`config.mk`:
```
export PLATFORM = ihp-sg13g2
export DESIGN_NAME = quick_spi_slave
export DESIGN_NICKNAME = d
export VERILOG_FILES = /design/src/rtl/quick_spi_slave_pkg.sv /design/src/rtl/quick_spi_slave_sync_edge.sv /design/src/rtl/quick_spi_slave.sv
export SDC_FILE = /design/constraint.sdc
export NUM_CORES = 1
export LEC_CHECK = 0
export BUFFER_PORTS_ARGS = -buffer_cell sg13g2_buf_2
export CAP_MARGIN = 10
export CORE_AREA = 25 25 114 117
export CTS_CLUSTER_DIAMETER = 60
export CTS_CLUSTER_SIZE = 4
export DETAILED_ROUTE_END_ITERATION = 10
export DIE_AREA = 0 0 139 142
export GPL_ROUTABILITY_DRIVEN = 0
export PLACE_DENSITY = 0.86
export SETUP_SLACK_MARGIN = 0.3
export SLEW_MARGIN = 10
export SYNTH_ARGS = -nofsm -noshare
export SYNTH_HDL_FRONTEND = slang
export SYNTH_SLANG_ARGS = --single-unit
```
`constraint.sdc`:
```
create_clock -name clk -period 2.37 [get_ports clk]
set_clock_uncertainty 0.05 [all_clocks]
set_input_delay 0.237 -clock clk [delete_from_list [all_inputs] [get_ports clk]]
set_output_delay 0.237 -clock clk [all_outputs]
set_load 0.05 [all_outputs]
```
`src/rtl/quick_spi_slave_pkg.sv`:
```
// Shared definitions for the QuickSPI slave: FSM states and SPI mode encodings.
package quick_spi_slave_pkg;

    typedef enum logic {
        IDLE   = 1'b0,
        ACTIVE = 1'b1
    } state_e;

    localparam bit CPOL_IDLE_LOW       = 1'b0;
    localparam bit CPHA_SAMPLE_LEADING = 1'b0;

endpackage

```
`src/rtl/quick_spi_slave_sync_edge.sv`:
```
// Two-flop synchroniser for an asynchronous pin, with single-clk rise/fall pulses
// derived from the synchronised level.
module quick_spi_slave_sync_edge #(
    parameter bit RESET_VAL = 1'b0
) (
    input  logic clk,
    input  logic reset_n,
    input  logic d_i,
    output logic q_o,
    output logic rise_o,
    output logic fall_o
);

    logic meta_q;
    logic sync_q;
    logic prev_q;

    always_ff @(posedge clk) begin
        if (!reset_n) begin
            meta_q <= RESET_VAL;
            sync_q <= RESET_VAL;
            prev_q <= RESET_VAL;
        end else begin
            meta_q <= d_i;
            sync_q <= meta_q;
            prev_q <= sync_q;
        end
    end

    assign q_o    = sync_q;
    assign rise_o = sync_q & ~prev_q;
    assign fall_o = ~sync_q & prev_q;

endmodule

```
`src/rtl/quick_spi_slave.sv`:
```
// QuickSPI responder: oversamples the SPI pins in the clk domain, deserialises mosi into
// rx words and serialises words from a one-entry tx holding register onto miso.
module quick_spi_slave
    import quick_spi_slave_pkg::*;
#(
    parameter int DATA_WIDTH = 8,
    parameter bit CPOL       = 1'b0,
    parameter bit CPHA       = 1'b0,
    parameter bit MSB_FIRST  = 1'b1
) (
    input  logic                  clk,
    input  logic                  reset_n,
    input  logic                  sclk,
    input  logic                  ss_n,
    input  logic                  mosi,
    output logic                  miso,
    output logic                  miso_oe,
    input  logic [DATA_WIDTH-1:0] tx_data,
    input  logic                  tx_valid,
    output logic                  tx_ready,
    output logic [DATA_WIDTH-1:0] rx_data,
    output logic                  rx_valid,
    output logic                  busy,
    output logic                  tx_underrun
);

    localparam int CW = $clog2(DATA_WIDTH + 1);
    localparam logic [CW-1:0] LAST_BIT = CW'(DATA_WIDTH - 1);

    function automatic logic outBit(input logic [DATA_WIDTH-1:0] w);
        return MSB_FIRST ? w[DATA_WIDTH-1] : w[0];
    endfunction

    function automatic logic [DATA_WIDTH-1:0] shiftOut(input logic [DATA_WIDTH-1:0] w);
        return MSB_FIRST ? {w[DATA_WIDTH-2:0], 1'b0} : {1'b0, w[DATA_WIDTH-1:1]};
    endfunction

    logic sclkS, sclkRise, sclkFall;
    logic ssS, ssRise, ssFall;
    logic mosiS, mosiRise, mosiFall;
    logic unusedSyncBits;

    quick_spi_slave_sync_edge #(.RESET_VAL(CPOL)) uSclkSync (
        .clk(clk), .reset_n(reset_n), .d_i(sclk), .q_o(sclkS), .rise_o(sclkRise), .fall_o(sclkFall)
    );
    quick_spi_slave_sync_edge #(.RESET_VAL(1'b1)) uSsSync (
        .clk(clk), .reset_n(reset_n), .d_i(ss_n), .q_o(ssS), .rise_o(ssRise), .fall_o(ssFall)
    );
    quick_spi_slave_sync_edge #(.RESET_VAL(1'b0)) uMosiSync (
        .clk(clk), .reset_n(reset_n), .d_i(mosi), .q_o(mosiS), .rise_o(mosiRise), .fall_o(mosiFall)
    );

    assign unusedSyncBits = ^{sclkS, ssRise, mosiRise, mosiFall};

    state_e                state_q;
    logic [CW-1:0]         bitCount_q;
    logic [DATA_WIDTH-1:0] holdData_q;
    logic                  holdValid_q;
    logic [DATA_WIDTH-1:0] txShift_q;
    logic [DATA_WIDTH-1:0] rxShift_q;
    logic [DATA_WIDTH-1:0] rxData_q;
    logic                  rxValid_q;
    logic                  miso_q;
    logic                  busy_q;
    logic                  txUnderrun_q;
    logic                  underrunPend_q;

    logic                  leadEdge, trailEdge, sampleEdge, shiftEdge;
    logic                  accept, wordDone, loadNow;
    logic [DATA_WIDTH-1:0] loadWord, loadShift, rxNext;

    assign leadEdge   = (CPOL == CPOL_IDLE_LOW) ? sclkRise : sclkFall;
    assign trailEdge  = (CPOL == CPOL_IDLE_LOW) ? sclkFall : sclkRise;
    assign sampleEdge = (CPHA == CPHA_SAMPLE_LEADING) ? leadEdge : trailEdge;
    assign shiftEdge  = (CPHA == CPHA_SAMPLE_LEADING) ? trailEdge : leadEdge;

    assign accept    = tx_valid & ~holdValid_q;
    assign wordDone  = (state_q == ACTIVE) && !ssS && sampleEdge && (bitCount_q == LAST_BIT);
    assign loadNow   = ((state_q == IDLE) && ssFall) || wordDone;
    assign loadWord  = holdValid_q ? holdData_q : '0;
    assign loadShift = (CPHA == CPHA_SAMPLE_LEADING) ? shiftOut(loadWord) : loadWord;
    assign rxNext    = MSB_FIRST ? {rxShift_q[DATA_WIDTH-2:0], mosiS}
                                 : {mosiS, rxShift_q[DATA_WIDTH-1:1]};

    // An acceptance in the same clk as a load refills holding after the old value has moved out.
    always_ff @(posedge clk) begin
        if (!reset_n) begin
            holdData_q  <= '0;
            holdValid_q <= 1'b0;
        end else if (accept) begin
            holdData_q  <= tx_data;
            holdValid_q <= 1'b1;
        end else if (loadNow) begin
            holdValid_q <= 1'b0;
        end
    end

    // Underrun is reported when the loaded word's first bit is sampled, so the
    // speculative load after the last word of a frame stays silent.
    always_ff @(posedge clk) begin
        if (!reset_n) begin
            state_q        <= IDLE;
            bitCount_q     <= '0;
            txShift_q      <= '0;
            rxShift_q      <= '0;
            rxData_q       <= '0;
            rxValid_q      <= 1'b0;
            miso_q         <= 1'b0;
            busy_q         <= 1'b0;
            txUnderrun_q   <= 1'b0;
            underrunPend_q <= 1'b0;
        end else begin
            rxValid_q    <= 1'b0;
            txUnderrun_q <= 1'b0;
            case (state_q)
                IDLE: begin
                    if (ssFall) begin
                        state_q        <= ACTIVE;
                        busy_q         <= 1'b1;
                        bitCount_q     <= '0;
                        underrunPend_q <= ~holdValid_q;
                        txShift_q      <= loadShift;
                        if (CPHA == CPHA_SAMPLE_LEADING) miso_q <= outBit(loadWord);
                    end
                end
                ACTIVE: begin
                    if (ssS) begin
                        state_q        <= IDLE;
                        busy_q         <= 1'b0;
                        bitCount_q     <= '0;
                        txShift_q      <= '0;
                        rxShift_q      <= '0;
                        miso_q         <= 1'b0;
                        underrunPend_q <= 1'b0;
                    end else if (sampleEdge) begin
                        rxShift_q <= rxNext;
                        if (bitCount_q == '0) begin
                            txUnderrun_q   <= underrunPend_q;
                            underrunPend_q <= 1'b0;
                        end
                        if (bitCount_q == LAST_BIT) begin
                            bitCount_q     <= '0;
                            rxData_q       <= rxNext;
                            rxValid_q      <= 1'b1;
                            underrunPend_q <= ~holdValid_q;
                            txShift_q      <= loadShift;
                            if (CPHA == CPHA_SAMPLE_LEADING) miso_q <= outBit(loadWord);
                        end else begin
                            bitCount_q <= bitCount_q + 1'b1;
                        end
                    end else if (shiftEdge) begin
                        if ((CPHA != CPHA_SAMPLE_LEADING) || (bitCount_q != '0)) begin
                            miso_q    <= outBit(txShift_q);
                            txShift_q <= shiftOut(txShift_q);
                        end
                    end
                end
                default: state_q <= IDLE;
            endcase
        end
    end

    assign miso        = miso_q;
    assign miso_oe     = busy_q;
    assign busy        = busy_q;
    assign tx_ready    = ~holdValid_q;
    assign rx_data     = rxData_q;
    assign rx_valid    = rxValid_q;
    assign tx_underrun = txUnderrun_q;

endmodule

```
### Word-level counts from Yosys, hierarchy flattened

Index checks and enable logic that the tools add are counted.

| word-level totals | value |
|---|---|
| register bits after elaboration | 50 |
| input bits | 14 |
| output and inout port bits | 14 |
| word-level logic and storage cells | 96 |

| operators by class | value |
|---|---|
| add/sub/neg operators | 1 |
| equality and inequality tests | 8 |
| multiplexer cells | 37 |
| bitwise logic cells | 12 |
| reductions and logical operators | 18 |

Operators by type and width:

| cell | count |
|---|---|
| $mux W8 | 7 |
| $mux W1 | 18 |
| $mux W4 | 4 |
| $pmux W8 S2 | 1 |
| $mux W7 | 2 |
| $ne A4 B1 Y1 const B | 2 |
| $ne A4 B2 Y1 const B | 2 |
| $not A1 Y1 | 8 |
| $pmux W1 S2 | 4 |
| $pmux W4 S2 | 1 |
| $reduce_and A4 Y1 | 2 |
| $reduce_and A2 Y1 | 3 |
| $reduce_or A5 Y1 | 1 |
| $add A4 B1 Y4 const B | 1 |
| $and A1 B1 Y1 | 4 |
| $eq A4 B3 Y1 const B | 1 |
| $logic_and A1 B1 Y1 | 4 |
| $logic_not A4 Y1 | 1 |
| $reduce_bool A2 Y1 | 2 |
| $reduce_bool A4 Y1 | 1 |
| $reduce_or A4 Y1 | 1 |
| $ne A3 B1 Y1 const B | 1 |
| $reduce_and A3 Y1 | 1 |
| $ne A2 B1 Y1 const B | 1 |
| 3 further kinds | 3 |

### Logic depth before layout (Yosys ltp)

Gate-level depths: netlist of run 1.

| logic depth | value |
|---|---|
| depth in word-level cells | 7 |
| gate-level depth with buffers | 7 |
| gate-level depth less buffers | 5 |

### By module

Synthesis of run 1 repeated with hierarchy kept, for this count alone.

| second synthesis, totals | value |
|---|---|
| cells, all modules | 239 |
| area total of the unflattened synthesis | 4220.0 µm² |

By module, submodules not included:

| module | times used | cells an instance | area each (µm²) | sequential area each (µm²) |
|---|---|---|---|---|
| quick_spi_slave | 1 | 212 | 3599.5 | 2008.5 |
| quick_spi_slave_sync_edge | 3 | 9 | 206.8 | 147.0 |

### Worst setup path after synthesis of run 1

OpenSTA, ideal clock, no wires.

| timing | value |
|---|---|
| kind | register to register |
| start | reg state_q |
| end | reg txShift_q[1] |
| setup time | 117 ps |
| data arrival time | 891 ps |
| data required time | 2203 ps |
| path slack | 1311 ps |
| stages on the path, launching flop included | 8 |
| buffers on the path | 2 |
| path through | dfrbpq_1 > nor2b_2 > buf_8 > and3_1 > buf_8 > nand3_1 > mux2_1 > nand2_1 |

| between the ends | value |
|---|---|
| word-level cells in the longest chain between the ends | 3 |
| elaborated cells between the ends (all ways) | 7 |

RTL lines:

| item | line | source |
|---|---|---|
| start: declaration | quick_spi_slave.sv:55 | `state_e state_q;` |
| start signal: assignment | quick_spi_slave.sv:102 | `state_q <= IDLE;` |
| start signal: assignment | quick_spi_slave.sv:118 | `state_q <= ACTIVE;` |
| start signal: assignment | quick_spi_slave.sv:128 | `state_q <= IDLE;` |
| $not A1 Y1 (no line) | n/a |  |
| $ne A2 B2 Y1 (no line) | n/a |  |
| $reduce_and A4 Y1 (no line) | n/a |  |
| end signal: assignment | quick_spi_slave.sv:122 | `txShift_q <= loadShift;` |
| end signal: assignment | quick_spi_slave.sv:146 | `txShift_q <= loadShift;` |
| end signal: assignment | quick_spi_slave.sv:154 | `txShift_q <= shiftOut(txShift_q);` |
| end: declaration | quick_spi_slave.sv:59 | `logic [DATA_WIDTH-1:0] txShift_q;` |

Several ways; a longest one is shown, not always the timed one.
A chain may end at the register's enable or synchronous reset.

### Final worst setup path of run 1

| timing | value |
|---|---|
| start | reg bitCount_q[1] |
| end | reg rxData_q[2] (netlist: rx_data[2]) |

| between the ends | value |
|---|---|
| word-level cells in the longest chain between the ends | 2 |

RTL lines:

| item | line | source |
|---|---|---|
| start: declaration | quick_spi_slave.sv:56 | `logic [CW-1:0] bitCount_q;` |
| start signal: assignment | quick_spi_slave.sv:149 | `bitCount_q <= bitCount_q + 1'b1;` |
| $eq A4 B3 Y1 | quick_spi_slave.sv:141 | `if (bitCount_q == LAST_BIT) begin` |
| $reduce_and A4 Y1 (no line) | n/a |  |
| end signal: assignment | quick_spi_slave.sv:143 | `rxData_q <= rxNext;` |
| end: declaration | quick_spi_slave.sv:61 | `logic [DATA_WIDTH-1:0] rxData_q;` |

No other way between the ends.

==> reports/results.ini, run 1 <==
[floorplanning]
row_count=23
die_area_um2=19740
die_y_um=142
die_w_um=139
ios=28
taps=0
initial_utilization_pct=55.46
core-area_um2=7679

[synth]
syn_inst=240
synthFlopType=dfrbpq_1
ys_types=29
synthTopCellsByCount=dfrbpq_1, o21ai_1, and2_1
synth_comb_area_leader=simple AND/OR/NAND/NOR gates
synth_compound_area_share_pct=10.98
synth-seq-cells=49
ys_warn_count=1
synth_area_leader_cell=dfrbpq_1
ys_top_cells_by_area=dfrbpq_1, o21ai_1, and2_1, mux2_1, nand2_1
synthXorXnorAreaFrac_pct=0
synth_area_per_cell_um2=17.74
seq_area_frac_synth_pct=56.38
netlist_area_um2=4258
synth_simple_gate_area_share_pct=20.33
synthMuxAreaShare_pct=4.687
yosysMostFrequentCell=dfrbpq_1
synth_top_area_share_pct=56.38

[clock_network]
cts_tree=built
post_cts.repair.setup_buffers=0
cts_resized=0
cts.path.max_buffers=2
hold_buffers=0
clock_latency_ns=0.23
cts_sinks=49
worst_setup_hold_path_clk_slew_ns=0.05
cts-root-buf=buf_4
htreeDepth=3
numCtsBuffers=9

[job]
maxCapViolCount=0

[cells_and_area]
final_core_util_pct=64.04
drive_gt1_share_pct=13.37
final.fill_count=387
design_area_um2=4917
num-nets-final=338
antenna_cells=0
area_growth_syn_to_layout_pct=15.47

[pwr]
vdd_drop_max_v=0.002165
power_density_nw_per_um2=313.8
p_leak_nw=193.6

[sta]
fin_crit_sh_pct=58.56
rsz0062_at_grt=false
hold_violations=0
drv_fanout=0
setup_viol=0
min_period_ns=1.388
maxSlewViolCount=0
layout_setup_ws_ns=0.9822
fin_tns_setup_ns=0
max_slew_margin_pct=84.06
fmax_mhz=720.6
max_slew.worst_pin.slew_ns=0.3998

[routing]
avgRoutedWirePerCell_um=20.40
first_iter_violations=120
firstDrtPassIters=5
wl_um=6712
via_per_inst=5.246
drc_errors=0
dr_total_vias=1726
drt.antenna.violating_nets=0

[place]
place_ws_ns=0.9515
io_buffer_count=27
hpwl_um=5288
placed_area_um2=4748

[critical_path]
cp.required_ns=2.44
cp_data_arrival_time_ns=1.46
worst_setup_path_start_kind=register
endpoint_kind=register
path_class=register to register
ff2ff_setup_slack_ns=0.98
crit_fanout=7

[grt]
grt_start_max_net_pins=9
grt_overflow=0
grt_pass1_wl_um=10960
antenna_found_initial=0
grt_pass1_vias=1839
grt_usage_pct=4.880

[outcome]
status=complete, no violations

[min_path]
hold_path_class=input port to register

critical path, stage by stage (launching register included):
cell and delay [ns]:
dfrbpq_1 0.26, nand3_1 0.20, nor4_2 0.24, buf_1 0.24
mux2_1 0.20, and2_1 0.08
sequential cells by signal (all words and copies together) (netlist names), 4 cells and up:
name / flops
rx_data: 8
bitCount_q: 4
rxShift_q: 7
txShift_q: 7
holdData_q: 8
power breakdown:
| group | internal [W] | total, W | switching [W] |
|---|---|---|---|
| clock | 0.000149 | 0.000327 | 0.000179 |
| sequential | 0.00113 | 0.00114 | 0.00000617 |
| combinational | 0.0000285 | 0.0000794 | 0.0000508 |
logic make-up after synthesis:
| family | Yosys count |
|---|---|
| other | 1 |
| DFF | 49 |
| and+or+nand+nor | 93 |
| buffers and inverters | 37 |
| muxes | 11 |
| AOI/OAI and AO/OA | 49 |
stage by stage:
step	total power (W)	hold slack [ns]	std cells
after floorplan	0.001209	0.1990	288
after global placement	0.001226	0.2033	313
after detailed placement	0.001229	0.2072	313
after CTS	0.001554	0.1014	329
after global routing	0.001599	0.09179	329
final	0.001543	0.1142	329
metal layers:
layer   vias to the layer above  wire length (um)  share of wire [%]  global-route usage (%)
Metal5                        -                 0                  0                       0
Metal4                        0               197                2.9                  0.1878
Metal3                       35              2724                 41                   7.259
Metal2                      723              3790                 56                   12.79
Metal1                      968                 -                  -                       -
final cells by class:
class	count	area, um^2	area share [%]
Sequential cell	49	2400	48.82
Clock inverter	7	38.10	0.7749
Inverter	22	119.8	2.435
Multi-Input combinational cell	153	1533	31.18
Tie cell	49	355.6	7.232
Clock buffer	9	130.6	2.657
Timing Repair Buffer	40	339.3	6.900
path summary, 6_finish.rpt:
check / endpoint / start / depth (start not counted)
max: rx_data[2]$_SDFFE_PN0P_ / bitCount_q[1]$_SDFFE_PN0P_ / 5
min: uMosiSync.meta_q$_SDFF_PN0_ / mosi / 2
max reg2reg: rx_data[2]$_SDFFE_PN0P_ / bitCount_q[1]$_SDFFE_PN0P_ / 5
min reg2reg: uSclkSync.q_o$_SDFF_PN0_ / uSclkSync.meta_q$_SDFF_PN0_ / 1
placed cells by master (no fill, tap or decap), types with 9 or more instances in the layout:
cell	count
a22oi_1	11
and2_1	25
buf_1	13
buf_2	27
buf_4	9
dfrbpq_1	49
inv_1	29
mux2_1	11
nand2_1	21
nand3_1	12
o21ai_1	32
tiehi	49
Note: power is estimated with default switching activity, not from simulation.
==> inputs of run 2 (changes only) <==
clock period = 1.4 ns   (was 2.37 ns; I/O delays follow)
==> reports/results.ini, run 2 (same netlist as run 1, synthesis figures left out) <==
[critical_path]
cp.required_ns=1.47  ; -0.97 ns
reg2reg_depth=8  ; +3
rr_startpoint=bitCount_q[2]$_SDFFE_PN0P_
critPathTopFamily=simple AND/OR/NAND/NOR gates
crit_cells=8  ; +3
critPathMaxStageDelay_ns=0.20  ; -0.06 ns
slowest_stage=dfrbpq_2
endpoint_kind=register
cp_num_buf_inv=3  ; +2
path_class=register to register
cpMostUsedCell=buf_1
cp_cell_sequence=nand3_1 -> buf_1 -> buf_1 -> buf_1 -> nor3_1 -> o21ai_1 -> mux2_1 -> nor2b_2
cp_data_arrival_time_ns=1.20  ; -0.26 ns
worst_setup_path_start_kind=register
crit_fanout=3  ; -4
critPathLaunch=bitCount_q[2]$_SDFFE_PN0P_

[sta]
maxSlewViolCount=0  ; unchanged
max_slew.worst_pin.slew_ns=0.2055  ; -0.1944 ns
rsz0062_at_grt=true
layout_setup_ws_ns=0.2706  ; -0.7116 ns
fin_crit_sh_pct=80.67  ; +22 points
max_slew_margin_pct=91.81  ; +7.8 points
drv_fanout=0  ; unchanged
hold_violations=0  ; unchanged
fin_tns_setup_ns=0  ; unchanged
setup_viol=0  ; unchanged
fmax_mhz=885.4  ; +23%
min_period_ns=1.129  ; -0.2584 ns

[floorplanning]
initial_utilization_pct=55.46  ; unchanged
ios=28  ; unchanged
taps=0  ; unchanged
die_y_um=142  ; unchanged
die_area_um2=19740  ; unchanged
row_count=23  ; unchanged
die_w_um=139  ; unchanged
core-area_um2=7679  ; unchanged

[cells_and_area]
final_common_cell=tiehi
layout_common_cells=tiehi, dfrbpq_1, buf_2
antenna_cells=0  ; unchanged
final.fill_count=382  ; -1.3%
area_growth_syn_to_layout_pct=23.69
num-nets-final=372  ; +10%
drive_gt1_share_pct=18.18  ; +4.8 points

[grt]
grt_start_max_net_pins=9  ; unchanged
antenna_found_initial=0  ; unchanged
grt_pass1_wl_um=12060  ; +10%
grt_overflow=0  ; unchanged
grt_pass1_vias=1965  ; +6.9%
grt_usage_pct=5.403  ; +0.52 points

[place]
place_ws_ns=0.1865  ; -0.7650 ns
hpwl_um=5390  ; +1.9%
io_buffer_count=27  ; unchanged

[routing]
dr_total_vias=1995  ; +16%
drc_errors=0  ; unchanged
wl_um=7584  ; +13%
firstDrtPassIters=4  ; -1
via_per_inst=5.496  ; +4.8%
avgRoutedWirePerCell_um=20.89  ; +2.4%
first_iter_violations=202  ; +68%
drt.antenna.violating_nets=0  ; unchanged

[pwr]
p_leak_nw=176.5  ; -8.8%
vdd_drop_max_v=0.005089  ; +140%
power_density_nw_per_um2=500.5  ; +59%

[min_path]
hold_start=tx_data[4]
holdPathStages=4  ; +2
hold_path_class=input port to register

[clock_network]
cts_sinks=49  ; unchanged
clock_latency_ns=0.23  ; about the same
cts.path.max_buffers=2  ; unchanged
numCtsBuffers=9  ; unchanged
htreeDepth=3  ; unchanged
worst_setup_hold_path_clk_slew_ns=0.05  ; about the same
cts-root-buf=buf_4
cts_tree=built

[job]
maxCapViolCount=0  ; unchanged

[outcome]
status=complete, no violations

[run 2: cell types whose count changed in the layout (fill, tap and decap cells not counted), moves of 2 or more]
cell           delta
buf_8             +2
buf_1            +18
dlygate4sd3_1     +3
buf_2            +10
dfrbpq_2          +6
dfrbpq_1          -6
[run 2: stage by stage]
| step | power [W] | util, % | hold WS, ns | std cells | instance area, um^2 |
|---|---|---|---|---|---|
| finish | 0.002636 | 68.60 | 0.08791 | 363 | 5267 |
| global route | 0.002730 | 68.60 | 0.07528 | 363 | 5267 |
| CTS | 0.002647 | 66.92 | 0.0009578 | 353 | 5138 |
| detailed placement | 0.002084 | 62.36 | 0.2113 | 318 | 4788 |
| global placement | 0.002079 | 62.36 | 0.2008 | 318 | 4788 |
| floorplan | 0.002046 | - | 0.1813 | 288 | 4607 |
[run 2: report_power, final]
group	switching (W)	internal (W)
sequential	0.0000107	0.00191
clock	0.000303	0.000252
combinational	0.0000930	0.0000627
total	0.000407	0.00223
[run 2: layout make-up]
class                           instances  area (um^2)  share of cell area, %
Sequential cell                        49         2411                  45.78
Multi-Input combinational cell        153         1539                  29.21
Timing Repair Buffer                   74        671.3                  12.75
Tie cell                               49        355.6                  6.752
Clock buffer                            9        130.6                  2.480
Inverter                               22        121.6                  2.308
Clock inverter                          7        38.10                 0.7234
[run 2: worst reg2reg max path: cells and delay by family (launching register included)]
family | cells | stage delay [ns]
multiplexers | 1 | 0.13
flip-flops | 1 | 0.20
buffers and inverters | 3 | 0.26
AND/OR/NAND/NOR | 3 | 0.29
AO/OA/AOI/OAI | 1 | 0.08
[run 2: path summary, 6_finish.rpt]
check / endpoint / slack, ns
max: underrunPend_q$_SDFFE_PN0P_ / 0.27
min: holdData_q[4]$_SDFFE_PN0P_ / 0.09
max reg2reg: underrunPend_q$_SDFFE_PN0P_ / 0.27
min reg2reg: uMosiSync.q_o$_SDFF_PN0_ / 0.22
[run 2: layer usage]
layer   track usage, %  routed length (um)  part of all wire [%]
Metal5               0                   0                     0
Metal4          0.3756                 482                   6.4
Metal3           7.490                3031                    40
Metal2           14.72                4070                    54
[run 2: repair_timing]
item | in CTS | in global routing
setup buffers | 18 | 8
endpoints found under the hold margin | 1 | 2
gates resized for setup | 10 | 9
endpoints found under the setup margin | 19 | 30
pin swaps | 5 | 8
hold buffers | 1 | 2
==> inputs of run 3 (changes only) <==
CORE_AREA = 25 25 117 120   (was 25 25 114 117)
DIE_AREA = 0 0 142 145   (was 0 0 139 142)
PLACE_DENSITY = 0.85   (was 0.86)
clock period = 1 ns   (was 1.4 ns; I/O delays follow)
==> reports/results.ini, run 3 (same netlist as run 1, synthesis figures left out) <==
[floorplanning]
ios=28  ; unchanged
initial_utilization_pct=51.47  ; -4.0 points
die_y_um=145  ; +2.1%
taps=0  ; unchanged
row_count=24  ; +4.3%
core-area_um2=8274  ; +7.8%
die_w_um=142  ; +2.2%
die_area_um2=20590  ; +4.3%

[sta]
fmax_mhz=882.4  ; -0.34%
min_period_ns=1.133  ; +0.003898 ns
maxSlewViolCount=0  ; unchanged
fin_crit_sh_pct=113.3  ; +33 points
layout_setup_ws_ns=-0.1333  ; -0.4039 ns
fin_tns_setup_ns=-1.538  ; -1.538 ns
hold_violations=0  ; unchanged
max_slew_margin_pct=93.01  ; +1.2 points
max_slew.worst_pin.slew_ns=0.1754  ; -0.03007 ns
rsz0062_at_grt=true
setup_viol=21  ; +21
drv_fanout=0  ; unchanged

[cells_and_area]
design_area_um2=5851  ; +11%
final.fill_count=358  ; -6.3%
final_common_cell=tiehi
antenna_cells=0  ; unchanged
final_cells=385  ; +6.1%
drive_gt1_share_pct=27.01  ; +8.8 points
final_core_util_pct=70.72  ; +2.1 points
area_growth_syn_to_layout_pct=37.41
num-nets-final=394  ; +5.9%
layout_common_cells=tiehi, buf_1, o21ai_1

[clock_network]
cts-root-buf=buf_4
htreeDepth=3  ; unchanged
cts_sinks=49  ; unchanged
cts.path.max_buffers=2  ; unchanged
worst_setup_hold_path_clk_slew_ns=0.05  ; about the same
clock_latency_ns=0.24  ; about the same
cts_tree=built
numCtsBuffers=9  ; unchanged

[routing]
wl_metal3_um=3067  ; +1.2%
drc_errors=0  ; unchanged
via_per_inst=5.164  ; -6.0%
wl_metal2_um=4418  ; +8.6%
wl_um=7762  ; +2.3%
metal4WireLength_um=276  ; -43%
avgRoutedWirePerCell_um=20.16  ; -3.5%
first_iter_violations=167  ; -17%
dr_total_vias=1988  ; -0.35%
drt.antenna.violating_nets=0  ; unchanged
firstDrtPassIters=8  ; +4

[pwr]
p_leak_nw=198.9  ; +13%
p_comb_share_pct=7.5  ; +1.6 points
p_switching_w=0.0005961  ; +46%
power_density_nw_per_um2=644.2  ; +29%
p_seq_share_pct=71.6  ; -1.4 points
vdd_drop_max_v=0.01022  ; +100%
netSwitchingFraction_pct=15.81  ; +0.37 points
power_frac_clock_pct=20.9  ; -0.2 points
p_int_w=0.003173  ; +42%

[place]
placed_area_um2=5042  ; +5.3%
place_ws_ns=-0.1329  ; -0.3193 ns
io_buffer_count=27  ; unchanged
hpwl_um=5743  ; +6.6%
dp.cells=344  ; +8.2%

[grt]
grt_pass1_vias=1984  ; +0.97%
grt_start_max_net_pins=9  ; unchanged
grt_pass1_wl_um=12360  ; +2.4%
grt_usage_pct=5.330  ; -0.073 points
antenna_found_initial=0  ; unchanged
grt_overflow=0  ; unchanged

[critical_path]
endpoint_kind=register
cp_data_arrival_time_ns=1.20  ; about the same
critPathMaxStageDelay_ns=0.21  ; about the same
slowest_stage=dfrbpq_2
cp.required_ns=1.07  ; -0.40 ns
cpMostUsedCell=buf_1
cp_cell_sequence=nand3b_1 -> o21ai_1 -> buf_1 -> buf_1 -> buf_1 -> a21oi_2 -> mux2_1 -> nand2_1
worst_setup_path_start_kind=register
path_class=register to register
crit_fanout=4  ; +1

[outcome]
status=complete, but fails checks
violations=setup timing

[min_path]
hold_path_class=input port to register

[job]
maxCapViolCount=0  ; unchanged

run 3: cell count changes in the layout (fill, tap and decap cells not counted), moves of 2 or more:
cell and delta:
buf_1 +11, buf_2 -10, buf_8 +19, dfrbpq_1 -13, dfrbpq_2 +13, inv_1 -2, inv_4 +2, nand2_1 -7
nand2_2 +7
run 3: final timing paths:
path | slack (ns) | cells past startpoint | to | startpoint
worst max-delay path | -0.13 | 8 | txShift_q[1]$_SDFFE_PN0P_ | bitCount_q[3]$_SDFFE_PN0P_
worst min-delay path | 0.05 | 4 | holdData_q[7]$_SDFFE_PN0P_ | tx_data[7]
worst max register to register | -0.13 | 8 | txShift_q[1]$_SDFFE_PN0P_ | bitCount_q[3]$_SDFFE_PN0P_
worst min register to register | 0.22 | 1 | uSclkSync.q_o$_SDFF_PN0_ | uSclkSync.meta_q$_SDFF_PN0_
run 3: area by class of cell:
| cell class | instances | area (um^2) | area share, % |
|---|---|---|---|
| sequential | 49 | 2435 | 41.61 |
| inverter | 22 | 132.5 | 2.264 |
| timing repair buffer | 96 | 1168 | 19.97 |
| clock inverter | 7 | 38.10 | 0.6512 |
| clock buffer | 9 | 130.6 | 2.233 |
| tie | 49 | 355.6 | 6.078 |
| multi-input combinational | 153 | 1591 | 27.19 |
run 3: critical path: cells and delay by family, from the launching register on:
family	cells	cell delay (ns)
buf+inv	3	0.25
simple gates	2	0.15
flops	1	0.21
mux	1	0.14
compound gates	2	0.21
run 3: what timing repair did:
| action | 4_1_cts | 5_1_grt |
|---|---|---|
| hold buffers | 3 | 0 |
| pin swaps | 14 | 14 |
| hold endpoints to repair | 3 | 0 |
| resized for setup | 65 | 17 |
| setup buffers | 11 | 11 |
| endpoints found under the setup margin | 55 | 55 |
run 3: per-stage QoR:
step | hold slack, ns | total power (W)
floorplan | 0.1413 | 0.002877
detailed placement | 0.2027 | 0.002936
global route | 0.03092 | 0.003901
global placement | 0.2011 | 0.002928
finish | 0.04512 | 0.003769
CTS | 0.03488 | 0.003768
run 3: layer usage:
layer | vias to the layer above | track usage (%) | share of wire, %
Metal5 | - | 0 | 0
Metal4 | 0 | 0.04399 | 3.6
Metal3 | 63 | 7.827 | 40
Metal2 | 841 | 14.10 | 57
Metal1 | 1084 | - | -
run 3: power groups by stage:
stage / Sequential (W) / Combinational [W] / Clock (W)
detailed placement: 0.00273 / 0.000207 / 0
global route: 0.00270 / 0.000309 / 0.000896
CTS: 0.00270 / 0.000260 / 0.000811
floorplan: 0.00273 / 0.000146 / 0
finish: 0.00270 / 0.000281 / 0.000789
global placement: 0.00273 / 0.000199 / 0
